==> src/rtl/serial_addsub_if.sv <==
// serial_addsub_if: bundle of the request/response signals of serial_addsub.
//
// Handshake: the master raises start with sub/a/b valid. The slave samples
// the request only while busy is low, so start and busy together act as the
// valid/ready pair. The request is taken at the first rising edge where
// start=1 and busy=0. Requests made while busy=1 are dropped, not queued.
// done pulses for one cycle when result/carry_out/overflow have been updated.
// Those three outputs then hold until the next done. ser_out/ser_valid
// stream each result bit LSB-first as it is computed.
//
// Signals:
//   start, sub, a, b        master -> slave  request and operands
//   busy, done              slave -> master  handshake status
//   result, carry_out,      slave -> master  registered result and flags
//   overflow
//   ser_out, ser_valid      slave -> master  serial result stream
//   dbg_state               slave -> master  FSM state (0 idle, 1 shifting)
interface serial_addsub_if #(
  parameter int WIDTH = 23
) ();
  logic             start;
  logic             sub;
  logic [WIDTH-1:0] a;
  logic [WIDTH-1:0] b;
  logic             busy;
  logic             done;
  logic [WIDTH-1:0] result;
  logic             carry_out;
  logic             overflow;
  logic             ser_out;
  logic             ser_valid;
  logic             dbg_state;

  modport master (
    output start, sub, a, b,
    input  busy, done, result, carry_out, overflow, ser_out, ser_valid, dbg_state
  );

  modport slave (
    input  start, sub, a, b,
    output busy, done, result, carry_out, overflow, ser_out, ser_valid, dbg_state
  );
endinterface

==> src/rtl/serial_addsub.sv <==
// serial_addsub: bit-serial adder/subtractor, LSB-first, one bit per clock.
//
// Operands are loaded in parallel when the block is idle. They then pass
// through a single full adder and a carry flip-flop, one bit per clock.
// The result is returned in parallel with carry/borrow and signed overflow
// flags. Each result bit is also streamed out serially as it is produced.
//
// Ports:
//   clk    rising-edge clock
//   rst_n  asynchronous active-low reset
//   bus    serial_addsub_if.slave (start/sub/a/b in; busy/done/result/flags,
//          serial stream and FSM debug state out)
module serial_addsub #(
  parameter  int WIDTH = 23,
  localparam int CW    = $clog2(WIDTH + 1)
) (
  input  logic           clk,
  input  logic           rst_n,
  serial_addsub_if.slave bus
);

  typedef enum logic {
    S_IDLE  = 1'b0,
    S_SHIFT = 1'b1
  } state_e;

  localparam logic [CW-1:0] LAST_BIT = CW'(WIDTH - 1);
  localparam logic [CW-1:0] MSB_IN   = CW'(WIDTH - 2);

  state_e           state_q, state_d;
  logic [WIDTH-1:0] a_sh_q, a_sh_d;
  logic [WIDTH-1:0] b_sh_q, b_sh_d;
  logic [WIDTH-1:0] result_q, result_d;
  logic [CW-1:0]    count_q, count_d;
  logic             carry_q, carry_d;
  logic             cmsb_q, cmsb_d;       // carry into the MSB
  logic             carry_out_q, carry_out_d;
  logic             overflow_q, overflow_d;
  logic             done_q, done_d;
  logic             ser_out_q, ser_out_d;
  logic             ser_valid_q, ser_valid_d;
  logic [1:0]       fa;                   // {carry, sum} of the single full adder

  always_ff @(posedge clk or negedge rst_n) begin
    if (!rst_n) begin
      state_q     <= S_IDLE;
      a_sh_q      <= '0;
      b_sh_q      <= '0;
      result_q    <= '0;
      count_q     <= '0;
      carry_q     <= 1'b0;
      cmsb_q      <= 1'b0;
      carry_out_q <= 1'b0;
      overflow_q  <= 1'b0;
      done_q      <= 1'b0;
      ser_out_q   <= 1'b0;
      ser_valid_q <= 1'b0;
    end else begin
      state_q     <= state_d;
      a_sh_q      <= a_sh_d;
      b_sh_q      <= b_sh_d;
      result_q    <= result_d;
      count_q     <= count_d;
      carry_q     <= carry_d;
      cmsb_q      <= cmsb_d;
      carry_out_q <= carry_out_d;
      overflow_q  <= overflow_d;
      done_q      <= done_d;
      ser_out_q   <= ser_out_d;
      ser_valid_q <= ser_valid_d;
    end
  end

  always_comb begin
    fa          = {1'b0, a_sh_q[0]} + {1'b0, b_sh_q[0]} + {1'b0, carry_q};
    state_d     = state_q;
    a_sh_d      = a_sh_q;
    b_sh_d      = b_sh_q;
    result_d    = result_q;
    count_d     = count_q;
    carry_d     = carry_q;
    cmsb_d      = cmsb_q;
    carry_out_d = carry_out_q;
    overflow_d  = overflow_q;
    done_d      = 1'b0;
    ser_out_d   = ser_out_q;
    ser_valid_d = 1'b0;

    case (state_q)
      S_IDLE: begin
        if (bus.start) begin
          // Subtraction is A + ~B + 1: invert B and seed the carry with 1.
          a_sh_d  = bus.a;
          b_sh_d  = bus.sub ? ~bus.b : bus.b;
          carry_d = bus.sub;
          count_d = '0;
          cmsb_d  = 1'b0;
          state_d = S_SHIFT;
        end
      end
      S_SHIFT: begin
        // Sum bits enter at the top of A_sh, so after WIDTH shifts it
        // holds the complete result in order.
        a_sh_d      = {fa[0], a_sh_q[WIDTH-1:1]};
        b_sh_d      = {1'b0, b_sh_q[WIDTH-1:1]};
        carry_d     = fa[1];
        ser_out_d   = fa[0];
        ser_valid_d = 1'b1;
        count_d     = count_q + CW'(1);
        if (count_q == MSB_IN) begin
          cmsb_d = fa[1];
        end
        if (count_q == LAST_BIT) begin
          state_d     = S_IDLE;
          result_d    = {fa[0], a_sh_q[WIDTH-1:1]};
          carry_out_d = fa[1];
          overflow_d  = cmsb_q ^ fa[1];
          done_d      = 1'b1;
        end
      end
      default: state_d = S_IDLE;
    endcase
  end

  assign bus.busy      = (state_q == S_SHIFT);
  assign bus.done      = done_q;
  assign bus.result    = result_q;
  assign bus.carry_out = carry_out_q;
  assign bus.overflow  = overflow_q;
  assign bus.ser_out   = ser_out_q;
  assign bus.ser_valid = ser_valid_q;
  assign bus.dbg_state = state_q;

endmodule

==> src/flat_wrapper.sv <==
// flat-port wrapper written by rule: the top's interface ports become plain ports
module serial_addsub_flat 
#(
  parameter  int WIDTH = 23,
  localparam int CW    = $clog2(WIDTH + 1)
)
  (clk, rst_n, bus_start, bus_sub, bus_a, bus_b, bus_busy, bus_done, bus_result, bus_carry_out, bus_overflow, bus_ser_out, bus_ser_valid, bus_dbg_state);
  serial_addsub_if #(.WIDTH(WIDTH)) bus_i ();
  input  logic clk;
  input  logic rst_n;
  input wire logic [$bits(bus_i.start)-1:0] bus_start;
  input wire logic [$bits(bus_i.sub)-1:0] bus_sub;
  input wire logic [$bits(bus_i.a)-1:0] bus_a;
  input wire logic [$bits(bus_i.b)-1:0] bus_b;
  output wire logic [$bits(bus_i.busy)-1:0] bus_busy;
  output wire logic [$bits(bus_i.done)-1:0] bus_done;
  output wire logic [$bits(bus_i.result)-1:0] bus_result;
  output wire logic [$bits(bus_i.carry_out)-1:0] bus_carry_out;
  output wire logic [$bits(bus_i.overflow)-1:0] bus_overflow;
  output wire logic [$bits(bus_i.ser_out)-1:0] bus_ser_out;
  output wire logic [$bits(bus_i.ser_valid)-1:0] bus_ser_valid;
  output wire logic [$bits(bus_i.dbg_state)-1:0] bus_dbg_state;
  assign bus_i.start = bus_start;
  assign bus_i.sub = bus_sub;
  assign bus_i.a = bus_a;
  assign bus_i.b = bus_b;
  assign bus_busy = bus_i.busy;
  assign bus_done = bus_i.done;
  assign bus_result = bus_i.result;
  assign bus_carry_out = bus_i.carry_out;
  assign bus_overflow = bus_i.overflow;
  assign bus_ser_out = bus_i.ser_out;
  assign bus_ser_valid = bus_i.ser_valid;
  assign bus_dbg_state = bus_i.dbg_state;
  serial_addsub #(.WIDTH(WIDTH)) u_core (.clk(clk), .rst_n(rst_n), .bus(bus_i));
endmodule
==> config.mk <==
export PLATFORM = ihp-sg13g2
export DESIGN_NAME = serial_addsub_flat
export DESIGN_NICKNAME = d
export VERILOG_FILES = /design/src/rtl/serial_addsub_if.sv /design/src/rtl/serial_addsub.sv /design/src/flat_wrapper.sv
export SDC_FILE = /design/constraint.sdc
export NUM_CORES = 1
export LEC_CHECK = 0
export ABC_AREA = 1
export BUFFER_PORTS_ARGS = -buffer_cell sg13g2_buf_4
export CORE_UTILIZATION = 59
export CTS_CLUSTER_DIAMETER = 200
export DETAILED_ROUTE_END_ITERATION = 8
export GPL_TIMING_DRIVEN = 0
export PLACE_DENSITY = 0.95
export SLEW_MARGIN = 20
export SYNTH_ARGS = -nofsm -noshare
export SYNTH_HDL_FRONTEND = slang
export SYNTH_SLANG_ARGS = --single-unit
==> constraint.sdc <==
create_clock -name clk -period 1.8 [get_ports clk]
set_input_delay 0.18 -clock clk [delete_from_list [all_inputs] [get_ports clk]]
set_output_delay 0.18 -clock clk [all_outputs]
set_load 0.01 [all_outputs]
==> results of run 1 <==
-- cell families after synthesis --
kind of cell              Yosys count  synth area share
DFF                                82             0.600
muxes                              22            0.0596
AOI/OAI and AO/OA                  57            0.0831
buffers and inverters              38            0.0583
xor gates and xnor gates           24            0.0521
and+or+nand+nor                   124             0.147
-- power by group --
group / switching, mW / internal [mW]
Sequential: 0.330 / 3.54
Combinational: 0.664 / 0.797
Clock: 0.484 / 0.694
Total: 1.48 / 5.03
-- per-layer routing --
layer	wire [µm]	share of wire	up-vias
Metal1	-	-	1511
Metal2	7260	0.54	1313
Metal3	5650	0.42	86
Metal4	496	0.037	0
Metal5	0	0	-
-- layout make-up --
cell class	instances	share of cell area
Clock inverter	14	0.00892
Sequential cell	82	0.470
Inverter	15	0.00999
Buffer	23	0.0357
Clock buffer	17	0.0459
Multi-Input combinational cell	227	0.268
Timing Repair Buffer	112	0.161
-- how the worst min path moves through the flow --
| stage | start | to | slack (ns) | depth (start not counted) |
|---|---|---|---|---|
| final | bus_a[1] | u_core.a_sh_q[1] | 0.02 | 3 |
| after global routing | bus_a[4] | u_core.a_sh_q[4] | 0.001 | 3 |
| after CTS | bus_a[17] | u_core.a_sh_q[17] | 0.01 | 3 |
| after detailed placement | u_core.bus.busy | u_core.bus.ser_valid | 0.27 | 0 |
| after global placement | u_core.bus.busy | u_core.bus.ser_valid | 0.27 | 0 |
| after floorplan | u_core.bus.busy | u_core.bus.ser_valid | 0.25 | 0 |
-- sequential cells by signal, summed over array words and instances (netlist names) --
signal                cells
u_core.a_sh_q            23
u_core.b_sh_q            23
u_core.bus.result        23
u_core.count_q            5
u_core.bus.busy           1
u_core.bus.carry_out      1
u_core.bus.done           1
u_core.bus.overflow       1
u_core.bus.ser_out        1
u_core.bus.ser_valid      1
u_core.carry_q            1
u_core.cmsb_q             1
-- worst max-delay path: cells and delay by family, from the launching register on --
kind	cells	cell delay, ns
DFF	1	0.24
and+or+nand+nor	3	0.20
buffers and inverters	7	0.80
-- per-stage QoR --
stage	setup slack [ns]	utilization	hold WS, ns
5_1_grt	0.331	0.789	0.00136
3_3_place_gp	0.820	0.723	0.266
2_1_floorplan	0.905	-	0.253
4_1_cts	0.446	0.788	0.0110
6_report	0.439	0.789	0.0209
3_5_place_dp	0.456	0.745	0.266
-- cells in the final DEF, fill, tap and decap left out, drive strengths merged --
master / Yosys / final
nand2b: 1 / 1
nand3: 28 / 28
dfrbpq: 82 / 82
nor2b: 1 / 1
nor3: 2 / 2
inv: 15 / 29
nand2: 85 / 85
buf: 23 / 152
nor2: 6 / 6
a22oi: 22 / 22
o21ai: 29 / 29
a21oi: 6 / 6
or2: 1 / 1
xnor2: 24 / 24
mux2: 22 / 22
==> reports/metrics.yaml, run 1 <==
power_leakage_nw: 215
cts.sinks: 82
die_h_um: 142
ir_drop_mv: 11.5
drv_fanout: 1
synth.distinct_cells: 23
place_area_mm2: 0.00807
r2r_setup_slack_ns: 0.44
fillCellCount: 417
finClkSkew_ns: 0.00374
synthFlopType: "dfrbpq_1"
drt_pre_antenna_iters: 4
tap_cells: 0
antenna_left: 0
crit_required_ns: 2.01
final_layout_size_suffix_gt1_frac: 0.243
core_mm2: 0.0108
synth_top_area_frac: 0.600
crit_end: "u_core.a_sh_q[18]"
critical_path_class: "reg -> reg"
port_buffers: 78
drc: 0
die_x_um: 142
slowest_delay_ns: 0.24
nNetsFinal: 528
routed_wl_um: 13400
start_kind: "register"
multiInputGateArea_mm2: 0.00229
worstPathMaxFanout: 8
fin_cells: 490
row_count: 27
max_cap_violations: 0
grt_first_pass_wirelength_um: 20900
drtIter0Drc: 172
gp_congestion: 0.505
first_global_vias: 3062
reg2regPathDepth: 10
cts_tree: "built"
metal3_usage: 0.141
synthTopCellsByArea: "dfrbpq_1 (60%), nand2_1 (9.0%), mux2_1 (6.0%)"
grt_max_degree: 17
routed_via_density: 5.94
cts.path.max_buffers: 2
grt_use_metal2: 0.249
seqCellArea_mm2: 0.00402
p_per_area_mw_per_mm2: 762
hold_viol: 0
crit_path_start: "u_core.bus.busy"
clk_pin_slew_worst_paths_ns: 0.04
period_share: 0.756
violations: "max-fanout violations"
ys_ff_latch: 82
antenna_found_initial: 0
synth.yosys.warnings: 1
start_util: 0.618
hold_class: "in -> reg"
yosys-top-cells-count: "nand2_1 (83), dfrbpq_1 (82), o21ai_1 (29)"
yosysSeqAreaShare: 0.600
reg2reg_to: "u_core.a_sh_q[18]"
post_cts_resized: 0
syn_nets: 397
tns_ns: 0
cp_cell_sequence: "buf_8 -> inv_1 -> nand2_1 -> buf_4 -> buf_1 -> inv_2 -> buf_2 -> buf_1 -> nand2_1 -> nand3_1"
tightest_slew_ns: 0.259
htreeDepth: 4
end_kind: "register"
n_antenna_cell: 0
overflow: 0
setup_violations: 0
dp_cells: 458
root_buffer: "buf_4"
die-area_mm2: 0.0200
postCtsSetupBuffers: 0
netlist_area_mm2: 0.00669
final_area_mm2: 0.00854
track_usage: 0.0945
numCtsBuffers: 17
slew_headroom: 0.897
cts.hold.buffers_added: 0
grt_util_metal4: 0
synth_most_common_cell: "nand2_1"
avgSynthCellArea_um2: 19.3
rsz0062_at_grt: "no"
cp_slowest_cell: "dfrbpq_1"
period_needed_ns: 1.36
wl_per_cell_um: 27.4
timing.rr.start: "u_core.bus.busy"
netlist_instances: 347
via_count: 2910
status: "finished with violations"
maxSlewViolCount: 0
busiest_layer: "Metal2"
clock_latency_ns: 0.34
fmax_ghz: 0.735
syn_to_final_growth_pct: 27.6
num_io_pins: 80
total_power_mw: 6.51
synth_top_area_cell: "dfrbpq_1"
cp.arrival_ns: 1.57
dp_hpwl_um: 10600
Power figures use the tool's default switching activity.
==> run 2, diff against run 1 <==
CORE_UTILIZATION = 49   (was 59)
PLACE_DENSITY = 0.86   (was 0.95)
clock period = 1.18 ns   (was 1.8 ns; I/O delays follow)
==> run 2 against run 1 <==
Sequential cell count unchanged. The run still ends with max-fanout violations unresolved. Combinational power is 59% higher. Register-to-register slack lost 0.35 ns. Clock power increased by 52%. Non-clock buffer count up 45. Power up 53%. Critical path depth unchanged. Sequential power increased by 52%.
==> reports/metrics.yaml, run 2 (synthesized netlist as in run 1, its figures left out) <==
status: "finished with violations"
violations: "max-fanout violations"
wl_per_cell_um: 24.5
setup_violations: 0
antenna_left: 0
first_global_vias: 3181
tap_cells: 0
core_mm2: 0.0132
reg2reg_to: "u_core.a_sh_q[17]"
port_buffers: 78
die_h_um: 152
nNetsFinal: 573
r2r_setup_slack_ns: 0.09
drc: 0
syn_to_final_growth_pct: 39.0
period_share: 0.923
worstPathMaxFanout: 8
fmax_ghz: 0.919
row_count: 30
routed_via_density: 5.54
max_cap_violations: 0
drtIter0Drc: 192
hp-start: "bus_b[22]"
hold_path_end: "u_core.b_sh_q[22]"
overflow: 0
timing.rr.start: "u_core.bus.busy"
metal3_usage: 0.117
hold_viol: 0
reg2regPathDepth: 10
die-area_mm2: 0.0231
period_needed_ns: 1.09
clk_pin_slew_worst_paths_ns: 0.03
place_area_mm2: 0.00807
gp_congestion: 0.523
numCtsBuffers: 17
htreeDepth: 4
cts_tree: "built"
critical_path_class: "reg -> reg"
final_layout_size_suffix_gt1_frac: 0.241
die_x_um: 152
slew_headroom: 0.907
antenna_found_initial: 0
hold_class: "in -> reg"
start_kind: "register"
final_area_mm2: 0.00930
track_usage: 0.0796
cts.sinks: 82
drt_pre_antenna_iters: 4
worst_slack_ns: 0.0913
power_leakage_nw: 333
pre_cts_slack_ns: -0.153
cts.path.max_buffers: 2
routed_wl_um: 13100
finClkSkew_ns: 0.00205
rsz0062_at_grt: "no"
whs_path_depth: 4
clock_latency_ns: 0.33
tightest_slew_ns: 0.232
ir_drop_mv: 13.4
grt_max_degree: 17
n_antenna_cell: 0
hold_slack_ns: 0.0213
num_io_pins: 80
maxSlewViolCount: 0
layout_common_cells: "nand2_1 (83), buf_4 (83), dfrbpq_1 (81)"
dp_hpwl_um: 9830
busiest_layer: "Metal2"
end_kind: "register"
crit_required_ns: 1.38
via_count: 2966
grt_util_metal4: 0
start_util: 0.508
grt_first_pass_wirelength_um: 21000
p_per_area_mw_per_mm2: 1070
grt_use_metal2: 0.213
cp.arrival_ns: 1.29
drv_fanout: 1
root_buffer: "buf_4"
[run 2: cell types whose count changed in the layout (fill, tap and decap cells not counted), sizes merged]
cell and change:
dlygate4sd3 +44, buf +1
[run 2: final cells by class]
class	count	area, µm²
inverters	15	88.9
fillers	546	3870
multi-input cells	227	2290
flip-flops and latches	82	4020
plain buffers	23	305
clock buffers	17	392
clock inverters	14	76.2
repair buffers	157	2140
[run 2: worst max path at each step]
stage | startpoint | end | slack (ns) | depth (start not counted)
global route | u_core.bus.busy | u_core.a_sh_q[19] | 0.01 | 10
detailed placement | u_core.bus.busy | u_core.a_sh_q[16] | -0.15 | 10
global placement | u_core.bus.busy | u_core.a_sh_q[3] | 0.19 | 8
finish | u_core.bus.busy | u_core.a_sh_q[17] | 0.09 | 10
floorplan | u_core.bus.busy | u_core.bus.result[10] | 0.29 | 7
CTS | u_core.bus.busy | u_core.b_sh_q[19] | 0.004 | 7
[run 2: timing repair]
action / in CTS / in global routing
cloned: 0 / 0
endpoints found under the setup margin: 50 / 42
setup buffers: 0 / 0
endpoints found under the hold margin: 42 / 2
hold buffers: 42 / 2
resized for setup: 5 / 9
[run 2: per-stage QoR]
| stage | std cells | power, mW | utilization | TNS [ns] |
|---|---|---|---|---|
| after floorplan | 347 | 7.03 | - | 0 |
| after CTS | 532 | 10.0 | 0.701 | 0 |
| after global routing | 535 | 10.5 | 0.706 | 0 |
| final | 535 | 9.98 | 0.706 | 0 |
| after global placement | 425 | 7.93 | 0.594 | 0 |
| after detailed placement | 459 | 8.12 | 0.613 | -2.14 |
[run 2: power by group]
part	switching [mW]	internal [mW]
clock network	0.731	1.06
logic	1.00	1.31
registers	0.476	5.40
total	2.21	7.77
[run 2: metal layers]
metal / wire length, µm / vias up
Metal5: 7 / -
Metal4: 307 / 2
Metal3: 5440 / 62
Metal2: 7350 / 1315
Metal1: - / 1587
[run 2: worst max-delay path: stages, from the launching register on]
cell and delay, ns:
dfrbpq_2 0.21, buf_8 0.09, inv_1 0.03, nand2_1 0.03, buf_4 0.09, buf_4 0.12
inv_4 0.05, buf_2 0.10, buf_4 0.10, nand2_1 0.05, nand3_1 0.08
